File: src/rtl/pipeline_skid_stage.sv
// pipeline_skid_stage: elastic DEPTH-entry in-order pipeline register with
// valid/ready on both sides plus stall, nullify and flush.
// Ports: clk, reset (async, active-high); in_valid/in_ready/in_data/in_ctrl
// upstream beat; out_valid/out_ready/out_data/out_ctrl downstream head;
// stall, nullify, flush controls; count occupancy.
// Build option: PIPELINE_SKID_ZERO_INSTR_EN also zeroes data of nullified
// entries so the slot carries a nop instruction word.
module pipeline_skid_stage #(
   parameter int                DATA_W         = 32,
   parameter int                CTRL_W         = 16,
   parameter int                DEPTH          = 2,
   parameter logic [CTRL_W-1:0] CTRL_NULL_MASK = {CTRL_W{1'b1}}
) (
   input  logic                       clk,
   input  logic                       reset,
   input  logic                       in_valid,
   output logic                       in_ready,
   input  logic [DATA_W-1:0]          in_data,
   input  logic [CTRL_W-1:0]          in_ctrl,
   output logic                       out_valid,
   input  logic                       out_ready,
   output logic [DATA_W-1:0]          out_data,
   output logic [CTRL_W-1:0]          out_ctrl,
   input  logic                       stall,
   input  logic                       nullify,
   input  logic                       flush,
   output logic [$clog2(DEPTH+1)-1:0] count
);

   localparam int CW = $clog2(DEPTH + 1);
   localparam int PW = (DEPTH > 1) ? $clog2(DEPTH) : 1;
   localparam logic [CW-1:0] FULL_C = CW'(DEPTH);
   localparam logic [PW-1:0] LAST_P = PW'(DEPTH - 1);

`ifdef PIPELINE_SKID_ZERO_INSTR_EN
   localparam bit ZERO_DATA = 1'b1;
`else
   localparam bit ZERO_DATA = 1'b0;
`endif

   logic [DATA_W-1:0] data_q [DEPTH];
   logic [CTRL_W-1:0] ctrl_q [DEPTH];
   logic [PW-1:0]     rd_ptr;
   logic [PW-1:0]     wr_ptr;
   logic [DEPTH-1:0]  null_en;
   logic              full;
   logic              push;
   logic              pop;

   // Explicit wrap keeps non-power-of-2 depths in range.
   function automatic logic [PW-1:0] ptr_nxt(input logic [PW-1:0] p);
      return (p == LAST_P) ? '0 : p + 1'b1;
   endfunction

   assign full      = (count == FULL_C);
   assign out_valid = (count != '0) & ~stall;
   assign pop       = out_valid & out_ready;
   assign in_ready  = ~stall & ~flush & (~full | pop);
   assign push      = in_valid & in_ready;
   assign out_data  = data_q[rd_ptr];
   assign out_ctrl  = ctrl_q[rd_ptr];

   // A slot is nullified only if it holds a live entry that is not
   // leaving this cycle; empty slots keep their contents so the idle
   // output value does not change.
   always_comb begin
      null_en = '0;
      for (int i = 0; i < DEPTH; i++) begin : g_res
         int off;
         off = i - int'(rd_ptr);
         if (off < 0) off = off + DEPTH;
         null_en[i] = nullify & (off < int'(count)) &
                      ~(pop & (rd_ptr == PW'(i)));
      end
   end

   always_ff @(posedge clk or posedge reset) begin
      if (reset) begin
         count  <= '0;
         rd_ptr <= '0;
         wr_ptr <= '0;
         for (int i = 0; i < DEPTH; i++) begin
            data_q[i] <= '0;
            ctrl_q[i] <= '0;
         end
      end else if (flush) begin
         count  <= '0;
         rd_ptr <= '0;
         wr_ptr <= '0;
      end else if (!stall) begin
         for (int i = 0; i < DEPTH; i++) begin
            if (null_en[i]) begin
               ctrl_q[i] <= ctrl_q[i] & ~CTRL_NULL_MASK;
               if (ZERO_DATA) data_q[i] <= '0;
            end
         end
         // Written after the nullify loop: when full with pop+push the
         // push lands in the slot just vacated by the head.
         if (push) begin
            data_q[wr_ptr] <= (nullify && ZERO_DATA) ? '0 : in_data;
            ctrl_q[wr_ptr] <= nullify ? (in_ctrl & ~CTRL_NULL_MASK)
                                      : in_ctrl;
            wr_ptr         <= ptr_nxt(wr_ptr);
         end
         if (pop) rd_ptr <= ptr_nxt(rd_ptr);
         unique case ({push, pop})
            2'b10:   count <= count + 1'b1;
            2'b01:   count <= count - 1'b1;
            default: count <= count;
         endcase
      end
   end

endmodule
File: config.mk
export PLATFORM = ihp-sg13g2
export DESIGN_NAME = pipeline_skid_stage
export DESIGN_NICKNAME = d
export VERILOG_FILES = /design/src/rtl/pipeline_skid_stage.sv
export SDC_FILE = /design/constraint.sdc
export NUM_CORES = 1
export LEC_CHECK = 0
export BUFFER_PORTS_ARGS = -buffer_cell sg13g2_buf_2
export CAP_MARGIN = 20
export CORE_MARGIN = 20
export CORE_UTILIZATION = 50
export CTS_BUF_LIST = sg13g2_buf_4 sg13g2_buf_8
export CTS_CLUSTER_DIAMETER = 30
export DETAILED_ROUTE_END_ITERATION = 8
export PLACE_DENSITY = 0.74
export SYNTH_ARGS = -nofsm -noshare
export SYNTH_HDL_FRONTEND = slang
export SYNTH_SLANG_ARGS = --single-unit
File: constraint.sdc
create_clock -name clk -period 6.28 [get_ports clk]
set_input_delay 0.628 -clock clk [delete_from_list [all_inputs] [get_ports clk]]
set_output_delay 0.628 -clock clk [all_outputs]
set_load 0.02 [all_outputs]
After elaboration in Yosys (flattened, before gate mapping). Index checks and enable logic that the tools add are counted.

Flip-flop bits (word level): 100. Input bits: 55. Output and inout port bits: 52. Word-level logic and storage cells: 89.

Add/sub/neg operators: 8. Order comparisons: 7. Equal/unequal tests: 4. Multiplexer cells: 33. Bitwise operators: 20. Reductions and logical operators: 10.

Operator list (count): 32-bit two-way mux (7); 16-bit two-way mux (11); 64-bit bitwise mux (1); 32-bit by 3-bit < comparator with 1-bit output (2); 32-bit bitwise mux (1); 32-bit demux with 1-bit select (1); 16-bit demux with 1-bit select (1); 1-bit AND (11); 2-bit by 3-bit adder with 4-bit output, second input constant (2); 1-bit two-way mux (8); 2-bit AND reduction (4); 2-bit by 1-bit < comparator with 1-bit output, second input constant (3); 1-bit inverter (6); 2-bit nonzero test (3); 2-bit equality test, second input constant (2); 2-bit >= comparator, second input constant (2); 2-bit two-way mux (2); 1-bit inverter with 2-bit output (2); 2-bit one-hot mux with 2 select lines (1); 1-bit by 1-bit subtractor with 2-bit output, first input constant (2); 3-bit AND reduction (1); 3-bit nonzero test (1); 1-bit adder, second input constant (2); 2-bit by 1-bit adder with 2-bit output, second input constant (1); 5 further kinds (5).

Depth between registers and ports, before layout. Gate-level depths: netlist of run 1.

Depth in word-level cells: 11. Depth in mapped cells: 8.

Worst setup path before layout of run 1. No wires, ideal clock.

Kind: input -> output. Start: input port stall. End: output port in_ready. Arrival time: 1.212 ns. Required time: 5.652 ns. Setup slack: 4.440 ns. Stages on the path: 5. Cell sequence: buf_2 or2_1 buf_4 buf_1 a21oi_1.

Word-level cells in the longest chain between the ends: 5. Elaborated cells between the ends (all ways): 6. Those cells by class: bitwise (6).

RTL lines: from (decl) (RTL line 24) `input logic stall,`; 1-bit inverter (no line) (*); 1-bit AND (RTL line 56) `assign out_valid = (count != '0) & ~stall;`; 1-bit AND (RTL line 57) `assign pop = out_valid & out_ready;`; 1-bit OR (RTL line 58) `assign in_ready = ~stall & ~flush & (~full | pop);`; 1-bit AND (*) (RTL line 58); to (decl) (RTL line 17) `output logic in_ready,`.

Mark *: on every way between the ends. The rest lies on a longest branch, timed or not.

Final worst setup path of run 1.
Start: register rd_ptr. End: output port out_data[27].

Word-level cells in the longest chain between the ends: 4.

RTL lines: from (decl) (RTL line 43) `logic [PW-1:0] rd_ptr;`; from (signal assigned) (RTL line 105) `if (pop) rd_ptr <= ptr_nxt(rd_ptr);`; 1-bit inverter with 2-bit output (implied by the code) (RTL line 60) `assign out_data = data_q[rd_ptr];`; 32-bit two-way mux (implied by the code) (3 in a row) (RTL line 60); to (decl) (RTL line 22) `output logic [DATA_W-1:0] out_data,`.

Every way passes these cells. The select of a mux whose other input is x is not followed.

==> flow_summary.ini, run 1 <==
[cts]
cts_max_path_buffers = 2
cts_resized = 0
path_clk_slew_ns = 0.04
cts_tree = built
clock_latency_ns = 0.34
postCtsHoldBufs = 0
cts_root_buf = buf_4
cts.htree.levels = 4
cts_buffers = 17
cts_setup_buffers = 0
numClockSinks = 100

[timing]
rsz0062_at_grt = no
worst_hold_slack_ns = 0.318
fin_skew_ns = 0.00474
max_freq_ghz = 0.433
slew_headroom = 0.780
setup_viol = 0
tns_ns = 0
final.setup.worst_slack_ns = 3.97
fin_crit_ns = 2.31
maxSlewViolCount = 0
fanout_violations = 1
fin_crit_sh = 0.367
tightest_slew_ns = 0.551
hold_viol_final = 0

[power_and_ir_drop]
p_sw_w = 0.000311
intPower_w = 0.00128
pwr-share-clk = 0.223
combPwrFrac = 0.154
total_power_w = 0.00159
ir_drop_v = 0.00136
power.leakage_nw = 522
seqPwrFrac = 0.622
cellPowerDensity_nw_per_um2 = 148
switching_share = 0.195

[yosys]
syn_inst = 475
synthesis.nets = 530
ys_seq_area_frac = 0.525
yosys_warnings = 1
synthTopCellsByCount = dfrbpq_1 (100), mux2_1 (96), nand2_1 (51)
yosysTopAreaCell = dfrbpq_1
synth_cell_types = 24
avgSynthCellArea_um2 = 19.6
synth_seq_cells = 100
syn_area_um2 = 9330
synth.most_common_cell = dfrbpq_1
synth_area_leaders = dfrbpq_1 (53%), mux2_1 (19%), a221oi_1 (5.3%)
ys_dominant_reg_cell = dfrbpq_1
yosysTopAreaCellShare = 0.525

[worst_setup_path]
worstSetupPathType = flip-flop to primary output
arrival_ns = 1.68
worstPathRequired_ns = 5.65
crit_fanout = 8
end_kind = primary output
r2r_slack_ns = 4.40
startpoint_type = flip-flop

[place]
gp_congestion = 0.545
dpl.hpwl_mm = 14.8
numPortBuffers = 106
dp_slack_ns = 3.92

[finish]
syn_to_final_growth_pct = 15.7
fillers = 920
fin_nets = 675
final_util = 0.598
n_antenna_cell = 0
drive_gt1_frac = 0.198

[route]
avgRoutedWirePerCell_um = 30.0
via_per_inst = 6.69
drtIter0Drc = 204
drt-pass1-iter-count = 5
drtAntennaViolNets = 0
wl_mm = 18.9
vias = 4213
drc = 0

[die]
fp.dieH_um = 177
tapCellCount = 0
core_area_um2 = 18000
die-area_um2 = 31200
rows = 35
dieWidth_um = 177
start_util = 0.517
io_pins = 107

[grt]
grt_antenna_before_repair = 0
grt_pass1_vias = 4408
grt_use_total = 0.0822
grt.overflow.total = 0
grt_max_degree = 17
grt_pass1_wl_mm = 29.6

[hold_path]
hp-class = flip-flop to flip-flop

[status]
status = complete, but fails checks
violations = fanout limit

[job]
maxCapViolCount = 0
kinds of logic after synthesis:
| group | after synthesis | share of synthesized area |
|---|---|---|
| AOI/OAI and AO/OA | 59 | 0.0778 |
| xor gates and xnor gates | 1 | 0.00156 |
| buffers and inverters | 86 | 0.0702 |
| DFF | 100 | 0.525 |
| muxes | 96 | 0.187 |
| and+or+nand+nor | 133 | 0.139 |
path summary, 6_finish.rpt:
kind                             from      endpoint  depth (start not counted)
max                            rd_ptr  out_data[27]                          5
min                        data_q[42]    data_q[42]                          1
max reg2reg                  count[1]    data_q[23]                          6
min reg2reg                data_q[42]    data_q[42]                          1
max in group asynchronous       reset     data_q[1]                          6
min in group asynchronous       reset    data_q[20]                          2
routing by layer:
layer	GRT usage	wire [µm]	vias up
Metal2	0.201	9410	1982
Metal5	0	8	-
Metal4	0.000880	693	2
Metal3	0.134	8810	147
Metal1	-	-	2082
registers in the layout (all words and copies together) (netlist names):
signal	flops
wr_ptr	1
ctrl_q	32
count	2
data_q	64
rd_ptr	1
power by group through the flow:
stage	registers, W	logic, W	clock network [W]
floorplan	0.000992	0.000164	0
detailed placement	0.00100	0.000246	0
global route	0.000999	0.000266	0.000386
CTS	0.000993	0.000249	0.000362
global placement	0.000997	0.000240	0
finish	0.000992	0.000246	0.000356
stage by stage:
step / std cells / instance area (µm²)
finish: 630 / 10800
global route: 630 / 10800
CTS: 630 / 10800
detailed placement: 601 / 10300
global placement: 601 / 10300
floorplan: 475 / 9330
cell type report:
cell class              count  area [µm²]  area share
clock inverters            12        65.3     0.00605
multi-input cells         289        3780       0.350
clock buffers              17         392      0.0363
flip-flops and latches    100        4900       0.454
repair buffers            174        1460       0.135
inverters                  38         207      0.0192
cell usage in the layout, fill, tap and decap left out, drive strengths merged, types with 3 or more instances in the layout:
cell and n:
dfrbpq 100, inv 50, a221oi 34, a21oi 4, buf 191, nand3b 33, nor2 8, mux2 96
nand4 32, a22oi 3, o21ai 18, nand2 52
worst max-delay path, cell delays in order, from the launching register on:
cell and delay [ns]:
dfrbpq_1 0.27, buf_1 0.23, buf_1 0.26, buf_1 0.26, mux2_1 0.22, buf_2 0.10
Power figures use the tool's default switching activity.
==> run 2, diff against run 1 <==
--- a/config.mk
+++ b/config.mk
@@ -12,7 +12,7 @@
 export CTS_BUF_LIST = sg13g2_buf_4 sg13g2_buf_8
 export CTS_CLUSTER_DIAMETER = 30
 export DETAILED_ROUTE_END_ITERATION = 8
-export PLACE_DENSITY = 0.74
+export PLACE_DENSITY = 0.77
 export SYNTH_ARGS = -nofsm -noshare
 export SYNTH_HDL_FRONTEND = slang
 export SYNTH_SLANG_ARGS = --single-unit
==> constraint.sdc (replaced) <==
create_clock -name clk -period 1.9 [get_ports clk]
set_input_delay 0.19 -clock clk [delete_from_list [all_inputs] [get_ports clk]]
set_output_delay 0.19 -clock clk [all_outputs]
set_load 0.02 [all_outputs]
==> run 2 against run 1 <==
The flow still finishes with violations (fanout limit). Critical path depth is the same. Sequential power grew to 3.3 times the previous value. Count of clock-buffer cells in the layout is the same. Via count shrank 2.1%. Sequential share of layout area shrank 0.56 points. Register-to-register slack lost 4.0 ns. Worst setup slack lost 3.7 ns. Critical path type unchanged. Final cell count grew 2.2%. Non-clock buffer count grew 14. Largest cell class unchanged. Critical endpoint is now out_data[25]. Routed wire length shrank 1.0%. Combinational power grew to 3.3 times the previous value. Clock skew grew 0.0044 ns.
==> flow_summary.ini, run 2 (synthesis gave the netlist of run 1 again) <==
[cts]
cts_tree = built
numClockSinks = 100
postCtsHoldBufs = 1
cts_setup_buffers = 0
cts_root_buf = buf_4
cts_resized = 0
path_clk_slew_ns = 0.04
clock_latency_ns = 0.34
cts_buffers = 17
cts_max_path_buffers = 2
cts.htree.levels = 4

[die]
start_util = 0.517
core_area_um2 = 18000
io_pins = 107
rows = 35
fp.dieH_um = 177
die-area_um2 = 31200
dieWidth_um = 177
tapCellCount = 0

[worst_setup_path]
regToRegStartpoint = count[1]
end_kind = primary output
max_stage_delay_ns = 0.23
worstPathRequired_ns = 1.71
startpoint_type = flip-flop
reg2reg_depth = 5
crit_fanout = 8
worstSetupPathType = flip-flop to primary output
slowest_stage = dfrbpq_1
arrival_ns = 1.39
r2r_slack_ns = 0.44
setup.worst_path.end = out_data[25]
timing.rr.end = data_q[42]
path_cells = buf_2 > buf_1 > buf_1 > mux2_1 > buf_2
crit_start = rd_ptr

[place]
numPortBuffers = 106
gp_congestion = 0.537
dpl.hpwl_mm = 14.7

[grt]
grt_pass1_vias = 4339
grt_use_total = 0.0821
grt_max_degree = 17
grt_pass1_wl_mm = 29.5
grt.overflow.total = 0
grt_antenna_before_repair = 0

[power_and_ir_drop]
switching_share = 0.197
intPower_w = 0.00424
pwr-share-clk = 0.226
combPwrFrac = 0.154
ir_drop_v = 0.00360
p_sw_w = 0.00104
cellPowerDensity_nw_per_um2 = 484
seqPwrFrac = 0.620
power.leakage_nw = 515

[status]
violations = fanout limit
status = complete, but fails checks

[route]
drt-pass1-iter-count = 4
drc = 0
drtAntennaViolNets = 0
vias = 4126
avgRoutedWirePerCell_um = 29.1
via_per_inst = 6.41
drtIter0Drc = 242
wl_mm = 18.7

[timing]
fin_skew_ns = 0.00918
fin_crit_sh = 0.831
tns_ns = 0
max_freq_ghz = 0.633
maxSlewViolCount = 0
worst_hold_slack_ns = 0.0494
setup_viol = 0
slew_headroom = 0.864
fin_crit_ns = 1.58
fanout_violations = 1
hold_viol_final = 0
tightest_slew_ns = 0.342
rsz0062_at_grt = no

[finish]
largest_register_ffs = 64
top_regs = data_q (64), ctrl_q (32), count (2)
syn_to_final_growth_pct = 17.1
layout_common_cells = buf_2 (114), dfrbpq_1 (100), mux2_1 (96)
mostFrequentLayoutCell = buf_2
multi_input_area_um2 = 3780
regMostFlops = data_q
fillers = 915
drive_gt1_frac = 0.210
n_antenna_cell = 0
seqCellArea_um2 = 4900
fin_nets = 689

[hold_path]
min-delay-start = in_data[2]
hp-class = input port to flip-flop

[job]
maxCapViolCount = 0
[run 2: changes by cell type in the layout (fill, tap and decap cells not counted), sizes merged]
cell	delta
buf	+13
dlygate4sd3	+1
[run 2: per-layer routing]
| layer | wire, µm | global-route usage | vias to the layer above |
|---|---|---|---|
| Metal5 | 0 | 0 | - |
| Metal3 | 8440 | 0.128 | 92 |
| Metal1 | - | - | 2111 |
| Metal4 | 490 | 0 | 0 |
| Metal2 | 9790 | 0.211 | 1923 |
[run 2: metrics by stage]
step / power, W / setup slack, ns / area (µm²) / util / cells
5_1_grt: 0.00548 / 0.203 / 10900 / 0.606 / 644
6_report: 0.00529 / 0.321 / 10900 / 0.606 / 644
2_1_floorplan: 0.00381 / 0.628 / 9330 / - / 475
4_1_cts: 0.00532 / 0.284 / 10900 / 0.606 / 644
3_3_place_gp: 0.00409 / 0.450 / 10500 / 0.580 / 614
3_5_place_dp: 0.00412 / 0.419 / 10500 / 0.580 / 614
[run 2: area by class of cell]
class | count | area share
Inverter | 38 | 0.0191
Multi-Input combinational cell | 289 | 0.346
Timing Repair Buffer | 188 | 0.145
Clock buffer | 17 | 0.0359
Clock inverter | 12 | 0.00598
Sequential cell | 100 | 0.448
[run 2: power groups by stage]
stage	logic (W)	clock network, W	registers (W)
detailed placement	0.000814	0	0.00331
global route	0.000879	0.00130	0.00331
finish	0.000812	0.00120	0.00328
floorplan	0.000541	0	0.00327
global placement	0.000795	0	0.00329
CTS	0.000823	0.00122	0.00328
[run 2: worst min path at each step]
| stage | cells after the start | end |
|---|---|---|
| detailed placement | 1 | data_q[31] |
| CTS | 2 | data_q[34] |
| global placement | 1 | data_q[52] |
| finish | 2 | data_q[34] |
| global route | 2 | data_q[34] |
| floorplan | 1 | wr_ptr |
[run 2: critical path: cells and delay by family (launching register included)]
family	cells	cell delay [ns]
buffers and inverters	4	0.63
multiplexers	1	0.20
flip-flops	1	0.23
==> run 3, diff against run 2 <==
--- a/config.mk
+++ b/config.mk
@@ -12,7 +12,7 @@
 export CTS_BUF_LIST = sg13g2_buf_4 sg13g2_buf_8
 export CTS_CLUSTER_DIAMETER = 30
 export DETAILED_ROUTE_END_ITERATION = 8
-export PLACE_DENSITY = 0.77
+export PLACE_DENSITY = 0.74
 export SYNTH_ARGS = -nofsm -noshare
 export SYNTH_HDL_FRONTEND = slang
 export SYNTH_SLANG_ARGS = --single-unit
==> constraint.sdc (replaced) <==
create_clock -name clk -period 1.6 [get_ports clk]
set_input_delay 0.16 -clock clk [delete_from_list [all_inputs] [get_ports clk]]
set_output_delay 0.16 -clock clk [all_outputs]
set_load 0.02 [all_outputs]
==> run 3 against run 2 <==
The run still ends with fanout limit unresolved. Final cell count up 0.62%. Sequential share of layout area down 0.38 points. Global-route usage up 0.22 points. Clock skew down 0.0052 ns. Die area unchanged. First-iteration DRC count down 12%. Power up 19%. Count of clock-buffer cells in the layout unchanged. Worst hold slack worse by 0.029 ns. Flip-flop and latch count unchanged. Combinational power up 21%. Critical path type unchanged.
==> flow_summary.ini, run 3 (synthesis gave the netlist of run 1 again) <==
[grt]
grt.overflow.total = 0
grt_pass1_vias = 4478
grt_max_degree = 17
grt_use_total = 0.0843
grt_pass1_wl_mm = 30.2
grt_antenna_before_repair = 0

[timing]
final.setup.worst_slack_ns = 0.0881
setup_viol = 0
fin_crit_ns = 1.51
tightest_slew_ns = 0.463
fin_crit_sh = 0.945
maxSlewViolCount = 0
hold_viol_final = 0
rsz0062_at_grt = yes
max_freq_ghz = 0.661
slew_headroom = 0.815
worst_hold_slack_ns = 0.0204
tns_ns = 0
fanout_violations = 1
fin_skew_ns = 0.00395

[power_and_ir_drop]
cellPowerDensity_nw_per_um2 = 572
ir_drop_v = 0.00748
power.leakage_nw = 513
total_power_w = 0.00631

[finish]
n_antenna_cell = 0
syn_to_final_growth_pct = 18.1
drive_gt1_frac = 0.208
top_regs = data_q (64), ctrl_q (32), count (2)
regMostFlops = data_q
fillers = 905
fin_nets = 693
mostFrequentLayoutCell = buf_2
layout_common_cells = buf_2 (114), dfrbpq_1 (100), mux2_1 (96)
largest_register_ffs = 64
multi_input_area_um2 = 3780
seqCellArea_um2 = 4900

[worst_setup_path]
arrival_ns = 1.35
r2r_slack_ns = 0.25
reg2reg_depth = 6
startpoint_type = flip-flop
end_kind = primary output
regToRegStartpoint = count[1]
crit_fanout = 8
worstPathRequired_ns = 1.44
timing.rr.end = ctrl_q[26]
worstSetupPathType = flip-flop to primary output

[die]
fp.dieH_um = 177
rows = 35
dieWidth_um = 177
die-area_um2 = 31200
tapCellCount = 0
io_pins = 107
start_util = 0.517
core_area_um2 = 18000

[hold_path]
min-delay-start = in_data[9]
holdPathEnd = data_q[9]
hp-class = input port to flip-flop
hold_depth = 2

[route]
drt-pass1-iter-count = 5
wl_metal4_um = 590
drc = 0
vias = 4245
drtIter0Drc = 213
wl_mm = 19.3
wl_metal3_mm = 8.97
drtAntennaViolNets = 0
metal2_length_mm = 9.79
via_per_inst = 6.55
avgRoutedWirePerCell_um = 29.9

[cts]
cts.htree.levels = 4
cts_buffers = 17
cts_tree = built
cts_max_path_buffers = 2
cts_setup_buffers = 0
cts_root_buf = buf_4
numClockSinks = 100
clock_latency_ns = 0.34
path_clk_slew_ns = 0.04

[place]
numPortBuffers = 106
dp_slack_ns = 0.192
dpl.hpwl_mm = 14.9
gp_congestion = 0.535

[job]
maxCapViolCount = 0

[status]
status = complete, but fails checks
violations = fanout limit
[run 3: changes by cell type in the layout (fill, tap and decap cells not counted), sizes merged]
cell and delta:
buf -2, dlygate4sd3 +6
[run 3: cell type report]
cell class,count,share of cell area
Clock buffer,17,0.0356
Clock inverter,12,0.00593
Inverter,38,0.0189
Multi-Input combinational cell,289,0.343
Sequential cell,100,0.445
Timing Repair Buffer,192,0.152
[run 3: through the flow]
step / instances / instance area [µm²] / util
2_1_floorplan: 475 / 9330 / -
3_3_place_gp: 612 / 10400 / 0.579
3_5_place_dp: 612 / 10400 / 0.579
4_1_cts: 642 / 10900 / 0.605
5_1_grt: 648 / 11000 / 0.611
6_report: 648 / 11000 / 0.611
[run 3: how the worst max path moves through the flow]
stage,from,end,depth (start not counted)
final,rd_ptr,out_data[29],4
after global routing,rd_ptr,out_ctrl[5],6
after CTS,rd_ptr,out_ctrl[3],6
after detailed placement,stall,ctrl_q[17],8
after global placement,count[0],ctrl_q[18],6
after floorplan,reset,count[0],1
[run 3: what timing repair did]
action | CTS | global route
gates cloned | 0 | 0
hold buffers | 1 | 6
setup endpoints to repair | 6 | 28
resized for setup | 1 | 3
hold endpoints to repair | 4 | 9
[run 3: worst max-delay path, stage by stage (launching register included)]
cell and delay, ns:
dfrbpq_1 0.26, buf_2 0.18, buf_1 0.25, mux2_1 0.23, buf_2 0.10
[run 3: power by group]
part           switching [W]  total, W  internal [W]
Combinational       0.000471  0.000984      0.000513
Sequential          0.000130   0.00389       0.00376
Clock               0.000657   0.00143      0.000778
Total                0.00126   0.00631       0.00505
[run 3: metal layers]
| metal | up-vias | global-route usage | part of all wire |
|---|---|---|---|
| Metal5 | - | 0 | 0 |
| Metal4 | 0 | 0.00117 | 0.031 |
| Metal3 | 117 | 0.136 | 0.46 |
| Metal2 | 2008 | 0.209 | 0.51 |
| Metal1 | 2120 | - | - |
